[src/rtl/lfsr_decrypter.sv]
// Recovers a 6-bit LFSR seed/tap from a plaintext-space preamble and decrypts a message in dat_mem.
// Optional: define LFSR_DECRYPTER_CYCLE_CNT_EN to add a saturating 16-bit busy-cycle counter output.
module lfsr_decrypter #(
  parameter int W        = 8,
  parameter int AW       = 8,
  parameter int SRC_BASE = 64,
  parameter int DST_BASE = 0,
  parameter int MSG_LEN  = 64,
  parameter int PRE_LEN  = 7
) (
  input  logic          clk,
  input  logic          rst,
  input  logic          start,
  output logic [AW-1:0] raddr,
  input  logic [W-1:0]  rdata,
  output logic [AW-1:0] waddr,
  output logic [W-1:0]  wdata,
  output logic          write_en,
  output logic          busy,
  output logic          done,
  output logic          fail,
  output logic [2:0]    tap_sel
`ifdef LFSR_DECRYPTER_CYCLE_CNT_EN
  ,
  output logic [15:0]   cycles
`endif
);

  typedef enum logic [2:0] {IDLE, SEED, TEST, DECRYPT, DONE, FAIL} state_t;

  localparam logic [AW-1:0] SRC_C    = AW'(SRC_BASE);
  localparam logic [AW-1:0] DST_C    = AW'(DST_BASE);
  localparam logic [AW:0]   MSG_LAST = (AW+1)'(MSG_LEN - 1);
  localparam logic [AW:0]   PRE_LAST = (AW+1)'(PRE_LEN - 1);

  function automatic logic [5:0] tap_of(input logic [2:0] idx);
    case (idx)
      3'd0:    return 6'h21;
      3'd1:    return 6'h2D;
      3'd2:    return 6'h30;
      3'd3:    return 6'h33;
      3'd4:    return 6'h36;
      default: return 6'h39;
    endcase
  endfunction

  function automatic logic [5:0] lfsr_next(input logic [5:0] s, input logic [5:0] t);
    return {s[4:0], ^(s & t)};
  endfunction

  state_t        state, state_n;
  logic [AW:0]   i, i_n;
  logic [2:0]    tap_idx, tap_idx_n;
  logic [2:0]    tap_sel_n;
  logic [5:0]    lfsr, lfsr_n;
  logic [5:0]    seed, seed_n;
  logic [5:0]    key;

  // Keystream value implied by a plaintext space at the current read address.
  assign key = rdata[5:0] ^ 6'h20;

  // NOTE: state registers use non-blocking assignments so every flop samples pre-edge values.
  always_ff @(posedge clk or posedge rst) begin
    if (rst) begin
      state   <= IDLE;
      i       <= '0;
      tap_idx <= '0;
      tap_sel <= '0;
      lfsr    <= '0;
      seed    <= '0;
    end else begin
      state   <= state_n;
      i       <= i_n;
      tap_idx <= tap_idx_n;
      tap_sel <= tap_sel_n;
      lfsr    <= lfsr_n;
      seed    <= seed_n;
    end
  end

  // NOTE: every signal driven here gets a default first, so no path can infer a latch.
  always_comb begin
    state_n   = state;
    i_n       = i;
    tap_idx_n = tap_idx;
    tap_sel_n = tap_sel;
    lfsr_n    = lfsr;
    seed_n    = seed;
    write_en  = 1'b0;
    wdata     = '0;
    case (state)
      IDLE, DONE, FAIL: begin
        if (start) begin
          state_n = SEED;
          i_n     = '0;
        end
      end
      SEED: begin
        seed_n    = key;
        lfsr_n    = lfsr_next(key, tap_of(3'd0));
        tap_idx_n = '0;
        i_n       = (AW+1)'(1);
        state_n   = TEST;
      end
      TEST: begin
        if (key == lfsr) begin
          if (i == PRE_LAST) begin
            tap_sel_n = tap_idx;
            lfsr_n    = seed;
            i_n       = '0;
            state_n   = DECRYPT;
          end else begin
            i_n    = i + 1'b1;
            lfsr_n = lfsr_next(lfsr, tap_of(tap_idx));
          end
        end else if (tap_idx < 3'd5) begin
          // Restart the preamble check from byte 1 with the next candidate tap.
          tap_idx_n = tap_idx + 3'd1;
          i_n       = (AW+1)'(1);
          lfsr_n    = lfsr_next(seed, tap_of(tap_idx + 3'd1));
        end else begin
          state_n = FAIL;
        end
      end
      DECRYPT: begin
        write_en = 1'b1;
        wdata    = rdata ^ {{(W-6){1'b0}}, lfsr};
        lfsr_n   = lfsr_next(lfsr, tap_of(tap_sel));
        if (i == MSG_LAST) state_n = DONE;
        else               i_n     = i + 1'b1;
      end
      default: state_n = IDLE;
    endcase
  end

  assign busy  = (state == SEED) || (state == TEST) || (state == DECRYPT);
  assign done  = (state == DONE);
  assign fail  = (state == FAIL);
  assign raddr = busy ? SRC_C + i[AW-1:0] : '0;
  assign waddr = (state == DECRYPT) ? DST_C + i[AW-1:0] : '0;

`ifdef LFSR_DECRYPTER_CYCLE_CNT_EN
  logic accept;
  assign accept = start && ((state == IDLE) || (state == DONE) || (state == FAIL));

  always_ff @(posedge clk or posedge rst) begin
    if (rst)                                cycles <= '0;
    else if (accept)                        cycles <= '0;
    else if (busy && (cycles != 16'hFFFF))  cycles <= cycles + 16'd1;
  end
`endif

endmodule
[config.mk]
export PLATFORM = asap7
export DESIGN_NAME = lfsr_decrypter
export DESIGN_NICKNAME = d
export VERILOG_FILES = /design/src/rtl/lfsr_decrypter.sv
export SDC_FILE = /design/constraint.sdc
export NUM_CORES = 1
export LEC_CHECK = 0
export ABC_AREA = 1
export BUFFER_PORTS_ARGS = -buffer_cell BUFx2_ASAP7_75t_R
export CORE_MARGIN = 0.75
export CORE_UTILIZATION = 25
export CORNER = TC
export CTS_CLUSTER_DIAMETER = 8
export DETAILED_ROUTE_END_ITERATION = 8
export PLACE_DENSITY = 0.5
export RECOVER_POWER = 25
export SYNTH_ARGS = -nofsm -noshare
export SYNTH_HDL_FRONTEND = slang
export SYNTH_SLANG_ARGS = --single-unit
[constraint.sdc]
# times in ps, capacitances in fF
create_clock -name clk -period 300 [get_ports clk]
set_input_delay 15 -clock clk [delete_from_list [all_inputs] [get_ports clk]]
set_output_delay 15 -clock clk [all_outputs]
set_load 5 [all_outputs]
== Yosys cells after proc, flatten, opt, wreduce, memory -nomap -nowiden ==
Cells that the tools add are included.
Word-level totals
  logic and storage cells: 95
  register bits after elaboration: 30
  bits of input ports: 11
  output and inout port bits: 31
Operators by class
  bitwise gates (word level): 5
  magnitude comparators: 1
  reduce and logical (&&, ||, !) cells: 19
  equal/unequal tests: 28
  add/sub/neg operators: 3
  muxes and demuxes: 33
Operator list (count)
  case mux 5 bit (5 select lines): 3
  2-to-1 mux 6 bit: 10
  2-to-1 mux 9 bit: 5
  case mux 9 bit (4 select lines): 1
  equality test 3 x 2 -> 1 bit (second input constant): 8
  2-to-1 mux 8 bit: 3
  parity 6 bit: 4
  2-to-1 mux 3 bit: 7
  bitwise AND 6 bit: 3
  case mux 6 bit (3 select lines): 1
  equality test 3 bit (second input constant): 5
  equality test 3 x 1 -> 1 bit (second input constant): 4
  zero test 3 bit: 4
  case mux 3 bit (4 select lines): 1
  inequality test 2 bit (second input constant): 5
  adder 9 x 1 -> 9 bit (second input constant): 1
  equality test 9 x 3 -> 1 bit (second input constant): 1
  equality test 9 x 6 -> 1 bit (second input constant): 1
  inequality test 3 bit (second input constant): 3
  adder 7 x 8 -> 8 bit (first input constant): 1
  AND reduction 4 bit: 2
  XOR 8 x 6 -> 8 bit: 1
  equality test 6 bit: 1
  case mux 3 bit (2 select lines): 1
  other kinds (11): 13

== Logic depth before layout (Yosys ltp) ==
Gate-level depths: netlist of run 1.
  depth in word-level cells: 11
  mapped depth: 11
  depth with buffers taken out: 11

== Least setup slack after synthesis of run 1 ==
OpenSTA, ideal clock, no wires.
  path kind: flip-flop to flip-flop
  start: reg lfsr[0]
  end: reg state[0]
  setup time: 24.4 ps
  arrival: 277.2 ps
  setup slack: -1.6 ps
  stages on the path, launching flop included: 11
  buffers on the path: 0
  data required time: 275.6 ps
  period minus slack after synthesis: 301.6 ps
  path through: DFFASRHQNx1 -> XNOR2x1 -> NOR2x2 -> NAND2x2 -> OAI21x1 -> INVx5 -> NAND2x2 -> NAND2x1 -> NOR2x2 -> NOR2x1 -> AOI21x1
On the way
  word-level cells in the longest chain between the ends: 3
  elaborated cells between the ends (all ways): 6
  classes of those cells: eq/ne (3); mux (2); reduce/logical (1)
RTL lines
  start: declaration: RTL line 55  | logic [5:0] lfsr, lfsr_n;
  start signal: assignment: RTL line 76  | lfsr <= lfsr_n;
  equality test 6 bit (*): RTL line 106  | if (key == lfsr) begin
  inequality test 3 bit (no line) or 2-to-1 mux 3 bit (tied branches)
  AND reduction 4 bit (no line) or case mux 3 bit (4 select lines) (tied branches)
  end signal: assignment: RTL line 72  | state <= state_n;
  end: declaration: RTL line 51  | state_t state, state_n;
Every way passes the cells marked *; elsewhere a longest branch is shown, timed or not.
A chain may end at the register's enable or synchronous reset.

== Worst setup path in the final report of run 1 ==
  start: reg lfsr[3]
  end: reg lfsr[4]
On the way
  word-level cells in the longest chain between the ends: 3
  elaborated cells between the ends (all ways): 6
  classes of those cells: eq/ne (2); mux (3); reduce/logical (1)
RTL lines (RTL line)
  equality test 6 bit or 2-to-1 mux 6 bit (tied branches): 106, 107
  2-to-1 mux 6 bit or inequality test 3 bit (tied branches)
  case mux 6 bit (3 select lines) or AND reduction 2 bit (tied branches)
Several ways; a longest one is shown, not always the timed one.

==> metrics.yaml, run 1 <==
clock_network:
  clk_pin_slew_ps: 20
  cts-buffers-inserted: 5
  root_buffer: "BUFx4"
  clock_latency_ps: 55
  cts_tree: "built"
  clk_path_buf_depth: 2
  cts.sink_count: 30
  htreeDepth: 2
timing:
  fmax_mhz: 3399
  finalClockSkew_ps: 3.801
  final_hold_viol_count: 0
  finalCriticalPeriod_ps: 294.2
  finalSetupViolations: 0
  slew_headroom_pct: 53.41
  setup_ws_ps: 5.817
  rsz0062_at_grt: "true"
  worstMarginPinSlew_ps: 149.1
  finalCritPeriodShare_pct: 98.06
  slew_violations: 0
cells_and_area:
  areaGrowthSynthToFinish_pct: 27.32
  final_area_sq_um: 53.48
  layout-drive-gt1-share_pct: 37.83
  multi_input_area_sq_um: 27.08
  fin_cells: 554
  antenna_cells: 0
  fill_cells: 831
  nets: 471
  register_area_sq_um: 11.37
route:
  first_pass_iters: 2
  vias_per_cell: 5.756
  drt_wl_total_um: 976
  avgRoutedWirePerCell_um: 1.762
  drtIter0Drc: 21
  ant_nets: 0
  num_vias: 3189
  drc: 0
worst_setup_path:
  critPathMostFrequentCell: "NOR2x1"
  startpoint: "lfsr[3]$_DFFE_PP0P_"
  reg2reg_depth: 10
  critPathKind: "reg2reg"
  crit_end: "lfsr[4]$_DFFE_PP0P_"
  worstReg2RegEnd: "lfsr[4]$_DFFE_PP0P_"
  reg2reg_from: "lfsr[3]$_DFFE_PP0P_"
  worst_setup_path_start_kind: "register"
  rrSetupSlack_ps: 6
  end_kind: "register"
  cp_slowest_stage_delay_ps: 72
  critPathSlowestCell: "DFFASRHQNx1"
  path_max_fanout: 8
  path_cells: "XNOR2x1 > NOR2x1 > NAND2x2 > OAI21x1 > INVx5 > AO21x2 > INVx4 > NAND2x1 > NOR2x1 > AOI21x1"
  critPathRequiredTime_ps: 339
  critPathArrivalTime_ps: 333
worst_hold_path:
  hp-class: "in2reg"
  hold_start: "rdata[4]"
logic_synthesis:
  yosysTopAreaCellShare_pct: 27.07
  ys_seq_elements: 30
  yosysSeqAreaShare_pct: 27.07
  synth.most_common_cell: "NOR2x1"
  synth_top_cell_by_area: "DFFASRHQNx1"
  syn_inst: 343
  synth_cell_type_count: 36
  async_flop_share_pct: 100.0
  ys.warnings.count: 1
  synthFlopType: "DFFASRHQNx1"
  syn_area_per_cell_sq_um: 0.1225
  synthTopCellsByArea: "DFFASRHQNx1 (27%), NOR2x1 (11%), AOI21x1 (6.4%)"
  netlist_area_sq_um: 42.01
  synthTopCellsByCount: "NOR2x1 (52), INVx1 (36), DFFASRHQNx1 (30)"
floorplanning:
  fp.dieH_um: 14.46
  start_util_pct: 25.65
  fp-row-count: 47
  dieArea_sq_um: 209.1
  core_area_sq_um: 163.8
  ios: 42
  dieWidth_um: 14.46
place:
  dp_hpwl_um: 805.1
  place.gp.congestion: 0.5579
  post_dp_cell_area_sq_um: 51.60
  pre_cts_ws_ps: 3.057
  place_inst: 534
  io_buffer_count: 41
job:
  cap_violations: 0
global_route:
  grt_max_degree: 31
  grt_pass1_wl_um: 1537
  grt_pass1_vias: 3025
  grt_overflow: 0
  track_usage_pct: 5.813
power:
  vdd_drop_max_v: 0.003801
  power_density_nw_per_um2: 21140
  finalPower_mw: 1.131
  p_leak_nw: 43.30
run_status:
  status: "complete, no violations"
-- through the flow --
step | utilization [%] | setup TNS (ps) | hold WS, ps
2_1_floorplan | - | 0 | 28.48
3_3_place_gp | 31.51 | 0 | 50.85
3_5_place_dp | 31.51 | 0 | 50.92
4_1_cts | 32.17 | 0 | 0.04043
5_1_grt | 32.65 | -13.76 | 0.04161
6_report | 32.65 | 0 | 0.2399
-- logic make-up (layout without fill, tap and decap cells) --
| group | count (synthesis) | count (layout) | share of synthesized area (%) |
|---|---|---|---|
| and+or+nand+nor | 141 | 141 | 32.04 |
| AOI/OAI and AO/OA | 83 | 83 | 22.15 |
| buffers and inverters | 62 | 150 | 8.504 |
| DFF | 30 | 30 | 27.07 |
| xor gates and xnor gates | 26 | 26 | 10.14 |
| other | 1 | 30 | 0.1041 |
-- report_power, final --
| part | switching (mW) | internal [mW] |
|---|---|---|
| Clock | 0.0406 | 0.0367 |
| Combinational | 0.501 | 0.358 |
| Sequential | 0.0367 | 0.158 |
-- layer usage --
metal / vias to the layer above / part of all wire, % / GRT usage, % / wire [um]
M3: 112 / 49 / 11.68 / 480
M2: 1766 / 44 / 13.84 / 429
M4: 26 / 4.6 / 1.477 / 45
M6: 0 / 0 / 0 / 0
M1: 1285 / - / - / -
M5: 0 / 2.0 / 1.128 / 20
M7: - / 0 / 0 / 0
-- registers in the layout, summed over array words and instances (netlist names) --
name,flops
state,3
i,9
lfsr,6
tap_idx,3
tap_sel,3
seed,6
-- worst min path at each step --
| stage | end | slack, ps | cells after the start |
|---|---|---|---|
| after floorplan | state[1]$_DFFE_PP0P_ | 28 | 2 |
| after global placement | state[1]$_DFFE_PP0P_ | 51 | 3 |
| after detailed placement | state[1]$_DFFE_PP0P_ | 51 | 3 |
| after CTS | seed[3]$_DFFE_PP0P_ | 0.04 | 3 |
| after global routing | seed[4]$_DFFE_PP0P_ | 0.04 | 3 |
| final | seed[4]$_DFFE_PP0P_ | 0.2 | 3 |
-- final cells by class --
cell class,count,share of cell area [%]
Sequential cell,30,21.27
Multi-Input combinational cell,250,50.63
Tap cell,94,5.125
Inverter,48,4.526
Timing Repair Buffer,95,14.78
Tie cell,30,2.454
Clock buffer,7,1.227
-- layout by cell type (no fill, tap or decap), types with 6 or more instances in the layout --
cell type    Yosys  routed
NOR2x1          52      52
AND2x2          19      19
AND3x1          20      20
TIEHIx1          1      30
AOI21x1         23      23
XNOR2x2          7       7
XOR2x2          13      13
INVx2            7       7
NAND2x1         28      27
AO21x1          21      21
BUFx2            5      48
INVx1           36      35
DFFASRHQNx1     30      30
OAI21x1         19      19
OA21x2           6       6
BUFx3            8      44
-- worst max-delay path: cells and delay by family, from the launching register on --
kind	cells	cell delay [ps]
buf+inv	2	30
compound gates	3	70
flops	1	72
xor+xnor	1	33
simple gates	4	70
-- repair_timing --
item / in CTS / in global routing
gates resized for setup: 2 / 3
pin swaps: 1 / 4
gates cloned: 0 / 0
setup buffers: 1 / 7
hold endpoints to repair: 33 / 1
hold buffers: 4 / 1
setup endpoints to repair: 11 / 18
(Power assumes the default switching activity.)
==> run 2, diff against run 1 <==
- ABC_AREA: 1 -> 0
- PLACE_DENSITY: 0.5 -> 0.51
==> run 2 against run 1 <==
The flow now finishes with violations (hold timing, setup timing); sequential share of layout area is 0.29 points lower; wire length grew 5.1%; via count grew 8.9%; synthesized area decreased by 6.7%; clock skew fell by 0.79 ps; critical path type unchanged; count of clock-buffer cells in the layout decreased by 1; worst setup slack got worse by 38 ps; cell count is 1.1% lower; clock power grew 4.9%.
==> metrics.yaml, run 2 <==
timing:
  setup_ws_ps: -32.28
  slew_headroom_pct: 64.74
  finalClockSkew_ps: 3.010
  finalCritPeriodShare_pct: 110.8
  fmax_mhz: 3010
  finalSetupViolations: 18
  worstMarginPinSlew_ps: 112.8
  worst_hold_slack_ps: -0.2956
  final_hold_viol_count: 2
  finalCriticalPeriod_ps: 332.3
  rsz0062_at_grt: "true"
  slew_violations: 0
route:
  drt_wl_total_um: 1026
  first_pass_iters: 3
  avgRoutedWirePerCell_um: 1.872
  vias_per_cell: 6.336
  drc: 0
  ant_nets: 0
  num_vias: 3472
  drtIter0Drc: 76
cells_and_area:
  largest_reg_flops: 9
  register_area_sq_um: 11.37
  top_regs: "i: 9 flops, lfsr: 6 flops, seed: 6 flops"
  mostFrequentLayoutCell: "BUFx3"
  areaGrowthSynthToFinish_pct: 38.30
  regMostFlops: "i"
  antenna_cells: 0
  multi_input_area_sq_um: 24.74
  final_cell_mix: "BUFx3 (76), BUFx2 (40), INVx1 (31)"
  fill_cells: 768
  layout-drive-gt1-share_pct: 50.44
  nets: 468
  fin_util_pct: 35.00
clock_network:
  cts.sink_count: 30
  clk_pin_slew_ps: 20
  cts-buffers-inserted: 5
  clock_latency_ps: 54
  root_buffer: "BUFx4"
  clk_path_buf_depth: 2
  cts_tree: "built"
  htreeDepth: 2
logic_synthesis:
  syn_inst: 312
  yosysSeqAreaShare_pct: 29.01
  synth.most_common_cell: "INVx1"
  ys_seq_elements: 30
  ys.warnings.count: 1
  synth_comb_area_leader: "simple AND/OR/NAND/NOR gates"
  syn_area_per_cell_sq_um: 0.1257
  synthXorXnorAreaFrac_pct: 8.739
  synth_top_cell_by_area: "DFFASRHQNx1"
  async_flop_share_pct: 100.0
  synthTopCellsByCount: "INVx1 (33), DFFASRHQNx1 (30), AND2x2 (25)"
  synthAdderAreaFrac_pct: 0.3347
  yosysTopAreaCellShare_pct: 29.01
  synth_compound_area_share_pct: 25.85
  synthTopCellsByArea: "DFFASRHQNx1 (29%), AND2x2 (5.6%), OA211x2 (4.8%)"
  netlist_area_sq_um: 39.21
  synthFlopType: "DFFASRHQNx1"
  synthSimpleGateAreaFrac_pct: 26.85
  synth_cell_type_count: 35
floorplanning:
  dieWidth_um: 14.02
  core_area_sq_um: 154.9
  start_util_pct: 25.31
  fp-row-count: 46
  dieArea_sq_um: 196.6
  ios: 42
  fp.dieH_um: 14.02
global_route:
  grt_max_degree: 19
  grt_pass1_vias: 3288
  grt_pass1_wl_um: 1615
  grt_overflow: 0
  track_usage_pct: 6.515
worst_setup_path:
  critPathMostFrequentCell: "OR4x1"
  path_max_fanout: 5
  critPathKind: "reg2reg"
  critPathRequiredTime_ps: 338
  critPathArrivalTime_ps: 370
  worst_setup_path_start_kind: "register"
  path_cells: "XNOR2x2 > OR4x1 > OR4x1 > AND2x4 > BUFx6f > OA222x2 > OA211x2 > AOI21x1"
  rrSetupSlack_ps: -32
  critPathSlowestCell: "DFFASRHQNx1"
  cp_slowest_stage_delay_ps: 68
  end_kind: "register"
power:
  vdd_drop_max_v: 0.004788
  p_leak_nw: 48.37
  power_density_nw_per_um2: 23120
place:
  io_buffer_count: 41
  dp_hpwl_um: 789.9
  pre_cts_ws_ps: -39.80
  place.gp.congestion: 0.5418
run_status:
  violations: "hold timing, setup timing"
  status: "complete, but fails checks"
job:
  cap_violations: 0
worst_hold_path:
  hp-class: "in2async"
==> run 2: changes by cell type after synthesis, sizes merged, moves of 7 or more <==
| cell | delta |
|---|---|
| OA21 | +7 |
| OR3 | +17 |
| AND3 | -9 |
| BUF | +11 |
| NOR2 | -36 |
| INV | -15 |
| NAND2 | -12 |
| OAI21 | -13 |
| AOI21 | -10 |
| OA211 | +16 |
| OR4 | +12 |
==> run 2: metrics by stage <==
step	area [sq um]	instances	setup TNS (ps)	power, mW
after detailed placement	50.27	517	-510.5	1.084
final	54.22	548	-434.4	1.254
after global routing	54.22	548	-589.2	1.299
after global placement	50.27	517	-416.3	1.080
after floorplan	40.58	341	-440.4	0.8792
after CTS	53.25	543	-406.3	1.223
==> run 2: routing by layer <==
metal | global-route usage, % | vias to the layer above | part of all wire, % | routed length [um]
M7 | 0 | - | 0 | 0
M6 | 0 | 0 | 0 | 0
M5 | 1.110 | 0 | 1.6 | 16
M4 | 1.736 | 19 | 7.0 | 72
M3 | 13.91 | 149 | 51 | 527
M2 | 14.62 | 1967 | 40 | 410
M1 | - | 1337 | - | -
==> run 2: worst max-delay path: cells and delay by family (launching register included) <==
family | cells | cell delay [ps]
flops | 1 | 68
buf+inv | 1 | 17
simple gates | 3 | 108
xor+xnor | 1 | 41
compound gates | 3 | 81
==> run 2: worst paths after layout <==
path                                          end                 from  cells past startpoint
min in group clk              seed[2]$_DFFE_PP0P_             rdata[2]                      4
min reg2reg                   seed[5]$_DFFE_PP0P_  seed[5]$_DFFE_PP0P_                      1
max in group asynchronous  tap_idx[2]$_DFFE_PP0P_                  rst                      4
max reg2reg                   lfsr[1]$_DFFE_PP0P_  lfsr[3]$_DFFE_PP0P_                      8
min                           lfsr[1]$_DFFE_PP0P_                  rst                      3
max                           lfsr[1]$_DFFE_PP0P_  lfsr[3]$_DFFE_PP0P_                      8
==> run 2: cells by family after synthesis <==
kind of cell / after synthesis
compound gates: 84
buf+inv: 58
flops: 30
fa+ha+maj: 1
simple gates: 117
xor+xnor: 21
other cells: 1
==> run 2: area by class of cell <==
cell class                 count  share of cell area [%]
clock buffer                   6                   1.264
inverter                      33                   2.716
multi-input combinational    224                   45.63
sequential                    30                   20.97
tap                           92                   4.948
tie                           30                   2.420
timing repair buffer         133                   22.05
==> run 2: power by group <==
part           switching, mW  internal (mW)
clock network         0.0397         0.0413
registers             0.0397          0.160
logic                  0.462          0.511
total                  0.541          0.712
==> run 2: timing repair <==
action | 4_1_cts | 5_1_grt
setup buffers | 14 | 5
hold endpoints to repair | 16 | 0
hold buffers | 5 | 0
setup endpoints to repair | 36 | 38
pin swaps | 28 | 10
resized for setup | 17 | 14
cloned | 1 | 0
==> run 3, diff against run 2 <==
- GPL_TIMING_DRIVEN: default -> 0
==> run 3 against run 2 <==
Cell area fell by 5.2%; critical path type unchanged; clock skew rose by 0.53 ps; sequential cell count did not move; combinational power fell by 7.1%; the run ends with setup timing unresolved; critical endpoint is now i[0]$_DFFE_PP0P_.
==> metrics.yaml, run 3 (synthesis gave the netlist of run 2 again) <==
power:
  finalPower_mw: 1.200
  power_density_nw_per_um2: 23340
  p_leak_nw: 44.04
  vdd_drop_max_v: 0.003674
timing:
  worstMarginPinSlew_ps: 271.3
  finalCriticalPeriod_ps: 349.4
  worst_hold_slack_ps: 2.333
  setup_ws_ps: -49.44
  finalSetupViolations: 21
  slew_headroom_pct: 15.22
  finalCritPeriodShare_pct: 116.5
  slew_violations: 0
  final_hold_viol_count: 0
  fmax_mhz: 2862
  tns_ps: -675.9
  rsz0062_at_grt: "true"
  finalClockSkew_ps: 3.544
route:
  drtIter0Drc: 62
  avgRoutedWirePerCell_um: 1.949
  dr_wl_m3_um: 513
  first_pass_iters: 4
  wl_m4_um: 63
  ant_nets: 0
  vias_per_cell: 6.442
  num_vias: 3305
  drt_wl_total_um: 1000
  drc: 0
  m2_length_um: 400
job:
  cap_violations: 0
global_route:
  grt_max_degree: 31
  grt_overflow: 0
  grt_pass1_vias: 3170
  grt_pass1_wl_um: 1572
  track_usage_pct: 6.363
cells_and_area:
  fin_util_pct: 33.18
  layout-drive-gt1-share_pct: 46.79
  largest_reg_flops: 9
  top_regs: "i: 9 flops, lfsr: 6 flops, seed: 6 flops"
  mostFrequentLayoutCell: "BUFx2"
  final_cell_mix: "BUFx2 (48), BUFx3 (31), DFFASRHQNx1 (30), TIEHIx1 (30), INVx1 (29)"
  antenna_cells: 0
  nets: 431
  final_area_sq_um: 51.41
  areaGrowthSynthToFinish_pct: 31.13
  regMostFlops: "i"
clock_network:
  htreeDepth: 2
  clk_path_buf_depth: 2
  cts.sink_count: 30
  clk_pin_slew_ps: 22
  root_buffer: "BUFx4"
  cts-buffers-inserted: 5
  clock_latency_ps: 55
  cts_tree: "built"
worst_setup_path:
  path_max_fanout: 8
  reg2reg_depth: 8
  path_cells: "BUFx3 > XNOR2x2 > OR4x1 > OR4x1 > AND2x2 > OA211x2 > OA211x2 > AOI21x1"
  cp_slowest_stage_delay_ps: 65
  rrSetupSlack_ps: -49
  critPathSlowestCell: "DFFASRHQNx1"
  critPathKind: "reg2reg"
  worst_setup_path_start_kind: "register"
  critPathRequiredTime_ps: 337
  end_kind: "register"
  worstReg2RegEnd: "i[0]$_DFFE_PP0P_"
  critPathArrivalTime_ps: 386
  reg2reg_from: "lfsr[3]$_DFFE_PP0P_"
worst_hold_path:
  min_path_cells: 4
  hp-class: "in2reg"
  min_to: "seed[2]$_DFFE_PP0P_"
  hold_start: "rdata[2]"
place:
  dp_hpwl_um: 720.8
  post_dp_cell_area_sq_um: 46.25
  place.gp.congestion: 0.5814
  io_buffer_count: 41
floorplanning:
  ios: 42
  start_util_pct: 25.31
  core_area_sq_um: 154.9
  fp.dieH_um: 14.02
  dieWidth_um: 14.02
  fp-row-count: 46
  dieArea_sq_um: 196.6
run_status:
  status: "complete, but fails checks"
  violations: "setup timing"
-- run 3: stage by stage --
stage,setup WS (ps),std cells
final,-49.44,513
after global routing,-55.86,513
after CTS,-51.36,508
after detailed placement,-69.52,474
after global placement,-68.40,474
after floorplan,-38.73,341
-- run 3: power by group --
| part | switching, mW | internal, mW | total, mW |
|---|---|---|---|
| registers | 0.0344 | 0.160 | 0.195 |
| logic | 0.451 | 0.452 | 0.903 |
| clock network | 0.0437 | 0.0583 | 0.102 |
| total | 0.529 | 0.671 | 1.20 |
-- run 3: worst max path at each step --
stage                         from               end  slack, ps  cells after the start
6_report       lfsr[3]$_DFFE_PP0P_  i[0]$_DFFE_PP0P_        -49                      8
5_1_grt        lfsr[3]$_DFFE_PP0P_  i[0]$_DFFE_PP0P_        -56                      8
4_1_cts        lfsr[3]$_DFFE_PP0P_  i[0]$_DFFE_PP0P_        -51                      9
3_5_place_dp   lfsr[4]$_DFFE_PP0P_  i[0]$_DFFE_PP0P_        -70                      8
3_3_place_gp   lfsr[4]$_DFFE_PP0P_  i[0]$_DFFE_PP0P_        -68                      8
2_1_floorplan  lfsr[4]$_DFFE_PP0P_  i[0]$_DFFE_PP0P_        -39                      8
-- run 3: layout make-up --
| class | instances | area, sq um |
|---|---|---|
| multi-input cells | 223 | 24.51 |
| clock buffers | 8 | 0.9623 |
| flip-flops and latches | 30 | 11.37 |
| well taps | 92 | 2.683 |
| tie cells | 30 | 1.312 |
| fillers | 760 | 103.5 |
| plain buffers | 24 | 2.464 |
| inverters | 33 | 1.575 |
| repair buffers | 73 | 6.532 |
-- run 3: critical path: cells and delay by family (launching register included) --
family / cells / cell delay (ps)
AO/OA/AOI/OAI: 3 / 101
XOR/XNOR: 1 / 35
buffers and inverters: 1 / 23
flip-flops: 1 / 65
AND/OR/NAND/NOR: 3 / 107
-- run 3: repair_timing --
item,CTS,global route
hold endpoints to repair,4,0
cloned,0,0
pin swaps,10,8
setup buffers,22,7
hold buffers,4,0
endpoints found under the setup margin,38,32
gates resized for setup,35,25
-- run 3: metal layers --
layer | share of wire (%) | GRT usage [%] | vias up
M1 | - | - | 1262
M2 | 40 | 14.11 | 1869
M3 | 51 | 13.37 | 151
M4 | 6.3 | 1.838 | 23
M5 | 2.3 | 1.409 | 0
M6 | 0 | 0 | 0
M7 | 0 | 0 | -
